--- src/rtl/servo_pkg.sv ---
// servo_pkg: shared derivations and arithmetic helpers
// for the multi-channel servo PWM bank.
package servo_pkg;

  function automatic int ticks_per_us(input int hz);
    return hz / 1_000_000;
  endfunction

  function automatic int center_us(input int lo, input int hi);
    return (lo + hi) / 2;
  endfunction

  function automatic int bits_for(input int n);
    return (n > 1) ? $clog2(n) : 1;
  endfunction

  function automatic logic [31:0] clamp(
    input logic [31:0] v,
    input logic [31:0] lo,
    input logic [31:0] hi
  );
    logic [31:0] r;
    r = v;
    if (v < lo) r = lo;
    if (v > hi) r = hi;
    return r;
  endfunction

  // Move cur toward tgt by at most slew; slew 0 means jump.
  function automatic logic [31:0] step_toward(
    input logic [31:0] cur,
    input logic [31:0] tgt,
    input logic [31:0] slew
  );
    logic [31:0] r;
    r = tgt;
    if (slew != 0) begin
      if (tgt > cur && (tgt - cur) > slew)
        r = cur + slew;
      else if (cur > tgt && (cur - tgt) > slew)
        r = cur - slew;
    end
    return r;
  endfunction

endpackage

--- src/rtl/servo_bank_if.sv ---
// servo_bank_if: valid/ready command port carrying
// a channel index and a pulse width in microseconds.
interface servo_bank_if #(
  parameter int CH_W  = 2,
  parameter int POS_W = 15
);
  logic             cmd_valid;
  logic             cmd_ready;
  logic [CH_W-1:0]  cmd_ch;
  logic [POS_W-1:0] cmd_us;
  logic             cmd_err;

  modport master (
    output cmd_valid, cmd_ch, cmd_us,
    input  cmd_ready, cmd_err
  );

  modport slave (
    input  cmd_valid, cmd_ch, cmd_us,
    output cmd_ready, cmd_err
  );
endinterface

--- src/rtl/servo_channel.sv ---
// servo_channel: target/current width registers, slew
// update at frame boundaries and registered PWM compare.
module servo_channel
  import servo_pkg::*;
#(
  parameter int POS_W  = 15,
  parameter int CENTER = 1500,
  parameter int SLEW   = 10
) (
  input  logic             CLK25MHZ,
  input  logic             reset,
  input  logic             frame_start,
  input  logic [POS_W-1:0] us_cnt,
  input  logic             en,
  input  logic             we,
  input  logic [POS_W-1:0] wdata,
  output logic             servo_out,
  output logic             busy
);

  logic [POS_W-1:0] tgt;
  logic [POS_W-1:0] cur;
  logic [POS_W-1:0] cur_nxt;
  logic             en_q;
  logic             en_nxt;

  // Values the new frame will use, so the compare on the
  // boundary cycle already sees the updated width/enable.
  always_comb begin
    cur_nxt = cur;
    en_nxt  = en_q;
    if (frame_start) begin
      cur_nxt = POS_W'(step_toward(32'(cur), 32'(tgt),
                                   32'(SLEW)));
      en_nxt  = en;
    end
  end

  // State, output and busy registers.
  always_ff @(posedge CLK25MHZ or posedge reset) begin
    if (reset) begin
      tgt       <= POS_W'(CENTER);
      cur       <= POS_W'(CENTER);
      en_q      <= 1'b0;
      servo_out <= 1'b0;
      busy      <= 1'b0;
    end else begin
      if (we) tgt <= wdata;
      cur       <= cur_nxt;
      en_q      <= en_nxt;
      servo_out <= en_nxt && (us_cnt < cur_nxt);
      busy      <= (cur != tgt);
    end
  end

endmodule

--- src/rtl/servo_bank.sv ---
// servo_bank: NUM_CH hobby-servo PWM outputs sharing one
// frame timer, with clamped, slew-limited width commands.
module servo_bank
  import servo_pkg::*;
#(
  parameter int NUM_CH      = 4,
  parameter int CLK_FREQ_HZ = 25_000_000,
  parameter int FRAME_US    = 20000,
  parameter int MIN_US      = 1000,
  parameter int MAX_US      = 2000,
  parameter int SLEW_US     = 10,
  parameter int POS_W       = 15
) (
  input  logic              CLK25MHZ,
  input  logic              reset,
  servo_bank_if.slave       cmd,
  input  logic [NUM_CH-1:0] enable,
  output logic [NUM_CH-1:0] servo_out,
  output logic              frame_start,
  output logic [NUM_CH-1:0] busy
);

  localparam int TICKS  = ticks_per_us(CLK_FREQ_HZ);
  localparam int CENTER = center_us(MIN_US, MAX_US);
  localparam int PS_W   = bits_for(TICKS);

  logic [PS_W-1:0]  ps;
  logic [POS_W-1:0] us_cnt;
  logic             us_tick;
  logic             wrap;
  logic             accept;
  logic             bad_ch;
  logic [POS_W-1:0] cmd_clamped;

  // Timer terminal counts and command decode.
  always_comb begin
    us_tick = (ps == PS_W'(TICKS - 1));
    wrap    = us_tick &&
              (us_cnt == POS_W'(FRAME_US - 1));
    accept  = cmd.cmd_valid && cmd.cmd_ready;
    bad_ch  = (int'(cmd.cmd_ch) >= NUM_CH);
    cmd_clamped = POS_W'(clamp(32'(cmd.cmd_us),
                               32'(MIN_US),
                               32'(MAX_US)));
  end

  // Microsecond prescaler and frame counter.
  always_ff @(posedge CLK25MHZ or posedge reset) begin
    if (reset) begin
      ps     <= '0;
      us_cnt <= '0;
    end else begin
      ps <= us_tick ? '0 : ps + PS_W'(1);
      if (us_tick)
        us_cnt <= wrap ? '0 : us_cnt + POS_W'(1);
    end
  end

  // Boundary pulse; ready drops on the boundary cycle
  // because the channels read tgt for the slew update.
  always_ff @(posedge CLK25MHZ or posedge reset) begin
    if (reset) begin
      frame_start   <= 1'b0;
      cmd.cmd_ready <= 1'b0;
      cmd.cmd_err   <= 1'b0;
    end else begin
      frame_start   <= wrap;
      cmd.cmd_ready <= !wrap;
      cmd.cmd_err   <= accept && bad_ch;
    end
  end

  for (genvar i = 0; i < NUM_CH; i++) begin : g_ch
    logic we;
    assign we = accept && !bad_ch &&
                (int'(cmd.cmd_ch) == i);

    servo_channel #(
      .POS_W  (POS_W),
      .CENTER (CENTER),
      .SLEW   (SLEW_US)
    ) u_ch (
      .CLK25MHZ    (CLK25MHZ),
      .reset       (reset),
      .frame_start (frame_start),
      .us_cnt      (us_cnt),
      .en          (enable[i]),
      .we          (we),
      .wdata       (cmd_clamped),
      .servo_out   (servo_out[i]),
      .busy        (busy[i])
    );
  end

endmodule

--- src/flat_wrapper.sv ---
// flat-port wrapper written by rule: the top's interface ports become plain ports
module servo_bank_flat import servo_pkg::*;
#(
  parameter int NUM_CH      = 4,
  parameter int CLK_FREQ_HZ = 25_000_000,
  parameter int FRAME_US    = 20000,
  parameter int MIN_US      = 1000,
  parameter int MAX_US      = 2000,
  parameter int SLEW_US     = 10,
  parameter int POS_W       = 15
)
  (CLK25MHZ, reset, enable, servo_out, frame_start, busy, cmd_cmd_valid, cmd_cmd_ch, cmd_cmd_us, cmd_cmd_ready, cmd_cmd_err);
  servo_bank_if #(.CH_W((bits_for(NUM_CH))), .POS_W(POS_W)) cmd_i ();
  input  logic CLK25MHZ;
  input  logic reset;
  input  logic [NUM_CH-1:0] enable;
  output logic [NUM_CH-1:0] servo_out;
  output logic frame_start;
  output logic [NUM_CH-1:0] busy;
  input wire logic [$bits(cmd_i.cmd_valid)-1:0] cmd_cmd_valid;
  input wire logic [$bits(cmd_i.cmd_ch)-1:0] cmd_cmd_ch;
  input wire logic [$bits(cmd_i.cmd_us)-1:0] cmd_cmd_us;
  output wire logic [$bits(cmd_i.cmd_ready)-1:0] cmd_cmd_ready;
  output wire logic [$bits(cmd_i.cmd_err)-1:0] cmd_cmd_err;
  assign cmd_i.cmd_valid = cmd_cmd_valid;
  assign cmd_i.cmd_ch = cmd_cmd_ch;
  assign cmd_i.cmd_us = cmd_cmd_us;
  assign cmd_cmd_ready = cmd_i.cmd_ready;
  assign cmd_cmd_err = cmd_i.cmd_err;
  servo_bank #(.NUM_CH(NUM_CH), .CLK_FREQ_HZ(CLK_FREQ_HZ), .FRAME_US(FRAME_US), .MIN_US(MIN_US), .MAX_US(MAX_US), .SLEW_US(SLEW_US), .POS_W(POS_W)) u_core (.CLK25MHZ(CLK25MHZ), .reset(reset), .cmd(cmd_i), .enable(enable), .servo_out(servo_out), .frame_start(frame_start), .busy(busy));
endmodule
--- config.mk ---
export PLATFORM = ihp-sg13g2
export DESIGN_NAME = servo_bank_flat
export DESIGN_NICKNAME = d
export VERILOG_FILES = /design/src/rtl/servo_pkg.sv /design/src/rtl/servo_bank_if.sv /design/src/rtl/servo_channel.sv /design/src/rtl/servo_bank.sv /design/src/flat_wrapper.sv
export SDC_FILE = /design/constraint.sdc
export NUM_CORES = 1
export LEC_CHECK = 0
export ABC_AREA = 1
export ABC_CLOCK_PERIOD_IN_PS = 4100
export BUFFER_PORTS_ARGS = -buffer_cell sg13g2_buf_2
export CAP_MARGIN = 40
export CORE_MARGIN = 20
export CORE_UTILIZATION = 30
export DETAILED_ROUTE_END_ITERATION = 16
export HOLD_SLACK_MARGIN = 0.03
export PLACE_DENSITY = 0.41
export SYNTH_ARGS = -nofsm -noshare
export SYNTH_HDL_FRONTEND = slang
export SYNTH_SLANG_ARGS = --single-unit
--- constraint.sdc ---
create_clock -name CLK25MHZ -period 4.1 [get_ports CLK25MHZ]
set_input_delay 1.025 -clock CLK25MHZ [delete_from_list [all_inputs] [get_ports CLK25MHZ]]
set_output_delay 1.025 -clock CLK25MHZ [all_outputs]
set_load 0.01 [all_outputs]
Word-level counts from Yosys, hierarchy flattened
Cells that the tools add are included.

Flip-flop bits (word level): 154. Input port bits: 24. Output and inout port bits: 11. Word-level logic and storage cells: 113.

$add $sub $neg: 18. Magnitude comparators: 22. Eq/ne operators: 9. Muxes and demuxes: 20. Reduce and logical (&&, ||, !) cells: 20.

Operator list (count): > comparator 32 x 4 -> 1 bit (second input constant) (8); two-way mux 15 bit (15); subtractor 15 x 15 -> 16 bit (8); > comparator 15 bit (8); adder 15 x 4 -> 15 bit (second input constant) (4); less-than comparator 15 bit (4); inequality test 15 bit (4); subtractor 15 x 4 -> 15 bit (second input constant) (4); logical AND 1 bit (18); adder 15 x 1 -> 15 bit (second input constant) (1); == test 15 bit (second input constant) (1); > comparator 15 x 11 -> 1 bit (second input constant) (1); less-than comparator 15 x 10 -> 1 bit (second input constant) (1); adder 5 x 1 -> 5 bit (second input constant) (1); == test 5 bit (second input constant) (1); two-way mux 5 bit (1); == test 2 bit (second input constant) (2); two-way mux 1 bit (4); == test 2 x 1 -> 1 bit (second input constant) (1); zero test 2 bit (1); zero test 1 bit (1).

Logic depth before layout (Yosys ltp)
Gate-level depths: netlist of run 1.

Depth in word-level cells: 8. Mapped depth: 34. Mapped depth without buffers: 32.

Hierarchy
Synthesis of run 1 repeated with hierarchy kept, for this count alone.

Cell total of the unflattened synthesis: 2591. Area, all modules: 28237.1 µm².

By module, submodules not included: servo_channel (times used 4, cells each 610, area an instance 6513.6 µm²); servo_bank (times used 1, cells each 151, area an instance 2182.7 µm²).

Least setup slack after synthesis of run 1
Ideal clock, no wire load.

Path kind: reg2reg. From: reg u_core.g_ch[1].u_ch.cur[2]. To: reg u_core.g_ch[1].u_ch.servo_out. Arrival: 2.051 ns. Data required time: 3.978 ns. Path slack: 1.927 ns. Stages on the path, launching flop included: 25. Cell sequence: dfrbpq_1 > buf_16 > xnor2_1 > nand2_2 > nor2_1 > nor2_1 > o21ai_1 > buf_2 > xor2_1 > nand3_1 > nor3_2 > nand2_2 > nand2_2 > nand2_2 > buf_8 > inv_8 > nand2b_2 > nand3_1 > o21ai_1 > nand2_2 > nand4_1 > nor2_1 > nand2_1 > nand2_2 > a21oi_2.

Cells in the longest elaborated chain, start to end: 8.

Ends and longest elaborated chain: from (decl) (RTL line servo_channel.sv:22) `logic [POS_W-1:0] cur;`; from (signal assigned) (RTL line servo_channel.sv:43) `cur <= POS_W'(CENTER);`; from (signal assigned) (RTL line servo_channel.sv:49) `cur <= cur_nxt;`; subtractor 15 x 15 -> 16 bit (RTL line servo_pkg.sv:40) `else if (cur > tgt && (cur - tgt) > slew)`; > comparator 32 x 4 -> 1 bit (RTL line servo_pkg.sv:40); logical AND 1 bit (RTL line servo_pkg.sv:40); two-way mux 15 bit (RTL line servo_pkg.sv:40); two-way mux 15 bit (RTL line servo_pkg.sv:38) `if (tgt > cur && (tgt - cur) > slew)`; two-way mux 15 bit * (RTL line servo_channel.sv:32) `if (frame_start) begin`; less-than comparator 15 bit * (RTL line servo_channel.sv:51) `servo_out <= en_nxt && (us_cnt < cur_nxt);`; logical AND 1 bit * (RTL line servo_channel.sv:51); to (signal assigned) (RTL line servo_channel.sv:51); to (decl) (RTL line servo_channel.sv:17) `output logic servo_out,`.

Every way passes the cells marked *; elsewhere a longest branch is shown, timed or not. A chain may end at the register's enable or synchronous reset.

Worst setup path after layout of run 1
From: reg u_core.g_ch[2].u_ch.cur[9]. To: reg u_core.g_ch[2].u_ch.servo_out.

Cells in the longest elaborated chain, start to end: 8.

Ends and longest elaborated chain (RTL line): from (decl) (servo_channel.sv:22); from (signal assigned) (servo_channel.sv:43); from (signal assigned) (servo_channel.sv:49); subtractor 15 x 15 -> 16 bit (servo_pkg.sv:40); > comparator 32 x 4 -> 1 bit (servo_pkg.sv:40); logical AND 1 bit (servo_pkg.sv:40); two-way mux 15 bit (servo_pkg.sv:40); two-way mux 15 bit (servo_pkg.sv:38); two-way mux 15 bit * (servo_channel.sv:32); less-than comparator 15 bit * (servo_channel.sv:51); logical AND 1 bit * (servo_channel.sv:51); to (signal assigned) (servo_channel.sv:51); to (decl) (servo_channel.sv:17).

Marks and branches as above.

==> results.ini, run 1 <==
[die]
n_tap_cell = 0
placementRows = 76
coreArea_sq_um = 84120
die_area_sq_um = 111100
die_x_um = 333.3
start_util_pct = 30.68
io_pins = 35
fp.dieH_um = 333.3

[sta]
drv_slew = 0
fanout_violations = 1
fin_crit_sh_pct = 69.48
rsz0062_at_grt = no
holdWs_ps = 264.5
relSlewSlack_pct = 70.43
fin_skew_ps = 6.154
hold_violations = 0
tns_ps = 0
worst_slew_pin_slew_ps = 741.4
period_minus_slack_ps = 2849
fmax_mhz = 351.0
setup_viol = 0

[synthesis]
synth_top_area_share_pct = 26.19
yosysUniqueCellTypes = 37
avgSynthCellArea_sq_um = 11.34
synth_most_common_cell = nand2_1
synth_seq_cells = 138
yosysTopAreaCell = dfrbpq_1
syn-instance-count = 2277
synth_top_cells_by_count = nand2_1 (477), nor2_1 (288), inv_1 (248)
syn-num-nets = 2301
syn-cell-area_sq_um = 25810
ys_top_cells_by_area = dfrbpq_1 (26%), nand2_1 (13%), nor2_1 (8.1%)
ys_seq_area_share_pct = 26.19
ys_warn_count = 1
ys.flop_type = dfrbpq_1

[global_routing]
grt_pass1_vias = 14050
antenna_found_initial = 0
grt_pass1_wl_mm = 95.55
grt_use_total_pct = 7.316
grt-ovfl-total = 0
grt_start_max_net_pins = 17

[setup_path]
reg2reg_slack_ps = 1250
arrival_ps = 3010
cp-start-kind = register
critical_path_class = register to register
r2r-start = u_core.g_ch[2].u_ch.cur[9]
required_ps = 4260
rr_worst_depth = 24
end_kind = register
crit_fanout = 7
rr_endpoint = u_core.g_ch[2].u_ch.servo_out

[clock_tree]
post-cts-setup-buffer-count = 0
clock-sinks = 138
clock_path_buffers = 3
ctsHoldBuffers = 0
cts_resized = 0
htreeDepth = 5
numCtsBuffers = 49
cts_tree = built
insertion_delay_ps = 290
clk_pin_slew_ps = 20
cts_root_buffer = buf_16

[power]
cellPowerDensity_nw_per_um2 = 195.7
peakVddDrop_v = 0.005910
leakagePower_nw = 3664

[route]
wirelength_mm = 61.98
postRouteAntennaNets = 0
wl_per_cell_um = 26.89
wl_metal3_mm = 28.34
dr.pass1.iters = 4
dr.first_iter.drc_count = 551
routed.top_layer = Metal5
vias = 13500
wirelength_metal2_mm = 32.70
drcViolationCount = 0
via_per_inst = 5.857
wl_metal4_um = 881

[final_layout]
syn2layout_area_growth_pct = 4.661
diodes = 0
fin_nets = 2321
drive_gt1_share_pct = 16.88

[place]
portBuffers = 33
gp_congestion = 0.4644
dp.final_hpwl_mm = 51.17

[job]
cap_violations = 0

[worst_hold_path]
hold_depth = 1
worstHoldEndpoint = u_core.ps[0]
hp-class = register to register
hold_start = u_core.ps[0]

[status]
status = finished with violations
failed_checks = fanout limit

critical path, stage by stage (launching register included):
cell and delay (ps):
dfrbpq_1 300, nor2_2 110, nor2_2 160, nand2_2 130, nor3_2 170, nand2_2 80
nor2b_2 80, nand2_1 100, nand3_1 90, nand3_1 100, nor3_1 150, nand2_2 100
nand2_2 80, inv_2 60, buf_1 150, o21ai_1 80, nand3_1 90, o21ai_1 240
nand2_2 90, o21ai_1 70, nor2_2 50, nor2b_2 90, nand2_2 40, nand2_2 60
a21oi_1 80
routing by layer:
layer | vias up | track usage [%]
Metal1 | 7223 | -
Metal2 | 6119 | 17.36
Metal3 | 155 | 12.35
Metal4 | 4 | 0.03041
Metal5 | - | 0
cell type report:
cell class | instances | area [sq um]
Clock buffer | 49 | 2223
Clock inverter | 10 | 54.43
Fill cell | 5836 | 57100
Inverter | 330 | 2047
Multi-Input combinational cell | 1683 | 15180
Sequential cell | 138 | 6760
Tie cell | 1 | 7.258
Timing Repair Buffer | 94 | 743.9
kinds of logic (layout without fill, tap and decap cells):
group / after synthesis / count (layout) / synth area share [%]
simple gates: 1259 / 1259 / 41.09
buf+inv: 455 / 483 / 14.97
compound gates: 310 / 310 / 11.25
flops: 138 / 138 / 26.19
xor+xnor: 110 / 110 / 6.186
mux: 4 / 4 / 0.2812
other cells: 1 / 1 / 0.02812
where the power goes:
part / switching, mW / internal, mW
Sequential: 0.0622 / 1.89
Combinational: 0.622 / 0.328
Clock: 0.641 / 1.74
Total: 1.33 / 3.96
worst max-delay path by stage:
| stage | from | slack [ps] | end | depth (start not counted) |
|---|---|---|---|---|
| floorplan | reset | 510 | u_core.cmd.cmd_ready | 1 |
| global placement | u_core.g_ch[3].u_ch.cur[2] | 1220 | u_core.g_ch[3].u_ch.servo_out | 21 |
| detailed placement | u_core.g_ch[2].u_ch.cur[9] | 1250 | u_core.g_ch[2].u_ch.servo_out | 23 |
| CTS | u_core.g_ch[2].u_ch.cur[9] | 1240 | u_core.g_ch[2].u_ch.servo_out | 23 |
| global route | u_core.g_ch[2].u_ch.cur[2] | 940 | u_core.g_ch[2].u_ch.servo_out | 24 |
| finish | u_core.g_ch[2].u_ch.cur[9] | 1250 | u_core.g_ch[2].u_ch.servo_out | 24 |
state kept, by name, indices dropped and copies added (netlist names):
name                        flops
u_core.frame_start              1
u_core.g_ch.u_ch.tgt           44
u_core.g_ch.u_ch.servo_out      4
u_core.cmd.cmd_ready            1
u_core.ps                       5
u_core.us_cnt                  15
u_core.g_ch.u_ch.en_q           4
u_core.g_ch.u_ch.cur           60
u_core.g_ch.u_ch.busy           4
stage by stage:
stage	setup WS [ps]	cells	cell area [sq um]	util, %	total power [mW]
2_1_floorplan	511.3	2277	25810	-	2.745
3_3_place_gp	1218	2246	24740	29.41	2.922
3_5_place_dp	1251	2246	24740	29.41	2.920
4_1_cts	1244	2305	27010	32.11	5.313
5_1_grt	943.9	2305	27010	32.11	5.521
6_report	1251	2305	27010	32.11	5.285
layout by cell type, fill, tap and decap left out, types with 27 or more instances in the layout:
master and n:
nor2_1 288, inv_2 62, nor3_1 30, nand3_1 145, dfrbpq_1 138, inv_1 258
nand2_2 117, buf_1 60, xnor2_1 99, nor2_2 78, a21oi_1 152, o21ai_1 133
nand2_1 477, buf_2 34, buf_16 49, nand4_1 27
Note: power is estimated with default switching activity, not from simulation.
==> run 2, diff against run 1 <==
Settings changed: ABC_CLOCK_PERIOD_IN_PS 4100 to 2870.
Clock period 4.1 ns to 2.87 ns, I/O delays scaled along.
==> results.ini, run 2 (synthesis results as in run 1) <==
[sta]
fanout_violations = 1
fin_crit_sh_pct = 91.25
holdWs_ps = 261.1
setup_viol = 0
worst_slack_ps = 251.2
relSlewSlack_pct = 74.07
hold_violations = 0
fmax_mhz = 381.9
tns_ps = 0
worst_slew_pin_slew_ps = 650.1
fin_skew_ps = 10.23
drv_slew = 0
period_minus_slack_ps = 2619

[die]
placementRows = 76
coreArea_sq_um = 84120
start_util_pct = 30.68
die_area_sq_um = 111100
io_pins = 35
die_x_um = 333.3
n_tap_cell = 0
fp.dieH_um = 333.3

[setup_path]
critical_path_class = register to register
crit_fanout = 7
end_kind = register
cp-start-kind = register
required_ps = 3040
arrival_ps = 2790

[route]
wl_per_cell_um = 26.09
via_per_inst = 5.810
postRouteAntennaNets = 0
vias = 13680
drcViolationCount = 0
dr.pass1.iters = 5
wirelength_mm = 61.45
dr.first_iter.drc_count = 488

[global_routing]
grt_start_max_net_pins = 17
gr-usage-metal2_pct = 17.08
antenna_found_initial = 0
grt_pass1_wl_mm = 94.08
grtUsagemetal4_pct = 0.1482
grt_pass1_vias = 13960
grtUsagemetal3_pct = 11.98
grt-ovfl-total = 0
grt_use_total_pct = 7.201
grt_busiest_layer = Metal2

[clock_tree]
htreeDepth = 5
cts_tree = built
cts_root_buffer = buf_16
clock-sinks = 138
insertion_delay_ps = 300
clk_pin_slew_ps = 20
ctsHoldBuffers = 0
numCtsBuffers = 49
clock_path_buffers = 3

[power]
seqPwrFrac_pct = 36.7
peakVddDrop_v = 0.005676
cellPowerDensity_nw_per_um2 = 275.7
comb_power_share_pct = 18.6
leakagePower_nw = 3629
switching_share_pct = 24.83
power.internal_mw = 5.684
p_switching_mw = 1.879
p_clk_share_pct = 44.7

[final_layout]
largest_register_ffs = 60
mostFrequentLayoutCells = nand2_1 (475), nor2_1 (286), inv_1 (257)
multi_input_area_sq_um = 15200
final_util_pct = 32.63
top_regs = u_core.g_ch.u_ch.cur: 60 flops, u_core.g_ch.u_ch.tgt: 44 flops, u_core.us_cnt: 15 flops
syn2layout_area_growth_pct = 6.334
final_common_cell = nand2_1
fin_nets = 2371
fin_area_sq_um = 27440
diodes = 0
drive_gt1_share_pct = 17.49
largest_register = u_core.g_ch.u_ch.cur
fill_cells = 5893
regArea_sq_um = 6770

[place]
gp_congestion = 0.4710
postPlaceCellArea_sq_um = 24880
portBuffers = 33
place_ws_ps = 65.31
dp.final_hpwl_mm = 50.62

[status]
status = finished with violations
failed_checks = fanout limit

[worst_hold_path]
hp-class = register to register

[job]
cap_violations = 0

## run 2: cell types whose count changed in the layout (fill, tap and decap cells not counted), sizes merged
cell,change
buf,+50
## run 2: area by class of cell
cell class | count | area share [%]
Clock buffer | 49 | 8.099
Clock inverter | 10 | 0.1983
Inverter | 330 | 7.464
Multi-Input combinational cell | 1683 | 55.37
Sequential cell | 138 | 24.67
Tie cell | 1 | 0.02644
Timing Repair Buffer | 144 | 4.172
## run 2: power groups by stage
stage          combinational (mW)  sequential, mW  clock (mW)
6_report                     1.41            2.77        3.39
2_1_floorplan                1.16            2.76           0
5_1_grt                      1.59            2.79        3.51
3_5_place_dp                 1.37            2.79           0
3_3_place_gp                 1.38            2.79           0
4_1_cts                      1.38            2.78        3.42
## run 2: through the flow
stage	power, mW	std cells
6_report	7.566	2355
5_1_grt	7.892	2355
4_1_cts	7.576	2324
3_5_place_dp	4.167	2265
3_3_place_gp	4.169	2265
2_1_floorplan	3.911	2277
## run 2: final timing paths
| kind | startpoint | to | slack (ps) | cells past startpoint |
|---|---|---|---|---|
| worst min-delay path | u_core.ps[0] | u_core.ps[0] | 260 | 1 |
| min in group asynchronous | reset | u_core.us_cnt[1] | 860 | 3 |
| worst max register to register | u_core.g_ch[1].u_ch.cur[3] | u_core.g_ch[1].u_ch.servo_out | 250 | 24 |
| worst max-delay path | u_core.g_ch[1].u_ch.cur[3] | u_core.g_ch[1].u_ch.servo_out | 250 | 24 |
| worst min register to register | u_core.ps[0] | u_core.ps[0] | 260 | 1 |
| max in group asynchronous | reset | u_core.cmd.cmd_ready | 1370 | 5 |
## run 2: critical path, stage by stage (launching register included)
cell,delay [ps]
dfrbpq_1,250
xnor2_1,220
nand2_2,120
nor2_1,80
nor2_1,80
o21ai_1,140
buf_2,130
nand2_2,50
nand3_1,40
nand3_1,130
nor3_2,120
nand2_2,90
nand2_2,100
nand2_2,130
buf_4,120
inv_8,30
a21oi_1,70
nand3_1,50
nand2_1,80
nand2_1,60
nand4_1,140
nor2_1,90
nand2_1,80
nand2_2,40
a21oi_2,50
## run 2: what timing repair did
item	in CTS	in global routing
resized for setup	0	12
setup buffers	0	31
endpoints found under the setup margin	0	4
endpoints found under the hold margin	0	0
## run 2: per-layer routing
| metal | up-vias | wire length, um |
|---|---|---|
| Metal4 | 8 | 983 |
| Metal2 | 6195 | 32170 |
| Metal1 | 7329 | - |
| Metal3 | 150 | 28070 |
| Metal5 | - | 228 |
==> run 3, diff against run 2 <==
Settings changed: SYNTH_HIERARCHICAL set to 1.
==> results.ini, run 3 <==
[route]
wirelength_mm = 68.46
via_per_inst = 5.702
dr.pass1.iters = 4
vias = 15950
drcViolationCount = 0
dr.first_iter.drc_count = 543
wl_per_cell_um = 24.48
postRouteAntennaNets = 0

[sta]
fanout_violations = 1
period_minus_slack_ps = 2606
fin_crit_sh_pct = 90.81
fin_skew_ps = 17.95
drv_slew = 0
fmax_mhz = 383.7
holdWs_ps = 304.6
hold_violations = 0
worst_slack_ps = 263.8
setup_viol = 0
relSlewSlack_pct = 86.85
worst_slew_pin_slew_ps = 329.6

[final_layout]
syn2layout_area_growth_pct = 11.41
final_common_cell = nand2_1
diodes = 0
drive_gt1_share_pct = 14.66
mostFrequentLayoutCells = nand2_1 (661), inv_1 (336), nor2_1 (291)
fin_nets = 2817
top_regs = u_core/g_ch.u_ch/cur: 60 flops, u_core/g_ch.u_ch/tgt: 60 flops, u_core/us_cnt: 15 flops

[global_routing]
grt_pass1_vias = 16220
grt-ovfl-total = 0
grt_pass1_wl_mm = 105.7
grt_start_max_net_pins = 17
grt_use_total_pct = 7.358
antenna_found_initial = 0

[setup_path]
cp_num_cells = 22
end_kind = register
required_ps = 3050
crit_slowest_cell = dfrbpq_1
critPathMaxStageDelay_ps = 230
crit_family = simple AND/OR/NAND/NOR gates
rr_worst_depth = 22
cp-start-kind = register
crit_fanout = 8
crit_buf_inv = 1
arrival_ps = 2780
r2r-start = u_core/g_ch[2].u_ch/cur[12]
critical_path_class = register to register
path_cells = nand2_1, nand2_2, nor2_2, nand2_1, nor2_2, nand3_1, nand3_1, nand2_1, nor2_1, nand2_1, nor2_2, a21oi_2, buf_1, nand2b_1, nand3_1, o21ai_1, xor2_1, nand3_1, nor2b_2, nand2_2, nand2_2, a21oi_2
startpoint = u_core/g_ch[2].u_ch/cur[12]

[clock_tree]
htreeDepth = 5
ctsHoldBuffers = 0
clock-sinks = 154
cts_root_buffer = buf_16
clk_pin_slew_ps = 20
numCtsBuffers = 49
cts_tree = built
clock_path_buffers = 3
insertion_delay_ps = 300

[synthesis]
ys.flop_type = dfrbpq_1
ys_seq_area_share_pct = 26.72
synth_seq_cells = 154
syn-instance-count = 2591
synth_most_common_cell = nand2_1
ys_top_cells_by_area = dfrbpq_1 (27%), nand2_1 (17%), nor2_1 (7.6%)
yosysUniqueCellTypes = 33
avgSynthCellArea_sq_um = 10.90
synth_top_area_share_pct = 26.72
ys_warn_count = 8
synth_top_cells_by_count = nand2_1 (666), inv_1 (330), nor2_1 (295)
syn-cell-area_sq_um = 28240
yosysTopAreaCell = dfrbpq_1

[place]
place_ws_ps = 102.2
dp.final_hpwl_mm = 56.49
portBuffers = 33
gp_congestion = 0.4728

[power]
switching_share_pct = 23.73
p_switching_mw = 1.840
power.internal_mw = 5.909
seqPwrFrac_pct = 39.2
leakagePower_nw = 3915
power_mw = 7.753
comb_power_share_pct = 16.8
peakVddDrop_v = 0.005636
p_clk_share_pct = 44.0
cellPowerDensity_nw_per_um2 = 246.5

[die]
io_pins = 35
start_util_pct = 30.49
fp.dieH_um = 346.8
coreArea_sq_um = 92610
die_x_um = 346.8
n_tap_cell = 0
placementRows = 80
die_area_sq_um = 120300

[status]
failed_checks = fanout limit
status = finished with violations

[worst_hold_path]
hold_start = u_core/g_ch[3].u_ch/tgt[10]
hold_depth = 2
hp-class = register to register

[job]
cap_violations = 0

-- run 3: path summary, 6_finish.rpt --
path	to	slack, ps
min in group asynchronous	u_core/ps[3]	760
max in group asynchronous	u_core/g_ch[0].u_ch/cur[13]	1410
max	u_core/g_ch[2].u_ch/servo_out	260
max reg2reg	u_core/g_ch[2].u_ch/servo_out	260
min reg2reg	u_core/g_ch[3].u_ch/tgt[10]	300
min	u_core/g_ch[3].u_ch/tgt[10]	300
-- run 3: cells by family (layout without fill, tap and decap cells) --
logic type	count (synthesis)	count (layout)	share of synthesized area [%]
other	1	17	0.02570
AND/OR/NAND/NOR	1511	1511	44.40
multiplexers	4	4	0.2570
buffers and inverters	426	616	9.985
AO/OA/AOI/OAI	381	381	12.75
flip-flops	154	154	26.72
XOR/XNOR	114	114	5.860
-- run 3: power by group through the flow --
stage               registers, mW  clock network [mW]  logic, mW
floorplan                    3.04                   0      0.963
finish                       3.04                3.41       1.30
CTS                          3.04                3.45       1.27
global route                 3.05                3.54       1.48
detailed placement           3.06                   0       1.27
global placement             3.06                   0       1.28
-- run 3: tightest hold or removal path, stage by stage, from the launching register on --
cell and delay [ps]:
dfrbpq_1 180, nor2_1 60, a21oi_1 40
-- run 3: repair_timing --
| item | in CTS | in global routing |
|---|---|---|
| hold endpoints to repair | 0 | 0 |
| resized for setup | 0 | 17 |
| endpoints found under the setup margin | 0 | 4 |
| setup buffers | 0 | 53 |
-- run 3: final cells by class --
class	instances	area, sq um
fillers	6453	61150
multi-input cells	2010	17900
clock buffers	49	2223
flip-flops and latches	154	7548
tie cells	17	123.4
repair buffers	184	1455
inverters	377	2177
clock inverters	6	32.66
-- run 3: per-stage QoR --
stage               instance area (sq um)  TNS [ps]  utilization [%]  cells
floorplan                           28350         0                -   2607
finish                              31460         0            33.97   2797
detailed placement                  28750         0            31.04   2689
CTS                                 31000         0            33.48   2744
global route                        31460    -34.55            33.97   2797
global placement                    28750         0            31.04   2689
-- run 3: metal layers --
metal | GRT usage, % | wire, um
Metal5 | 0 | 0
Metal4 | 0 | 1014
Metal3 | 12.15 | 30400
Metal2 | 17.80 | 37050
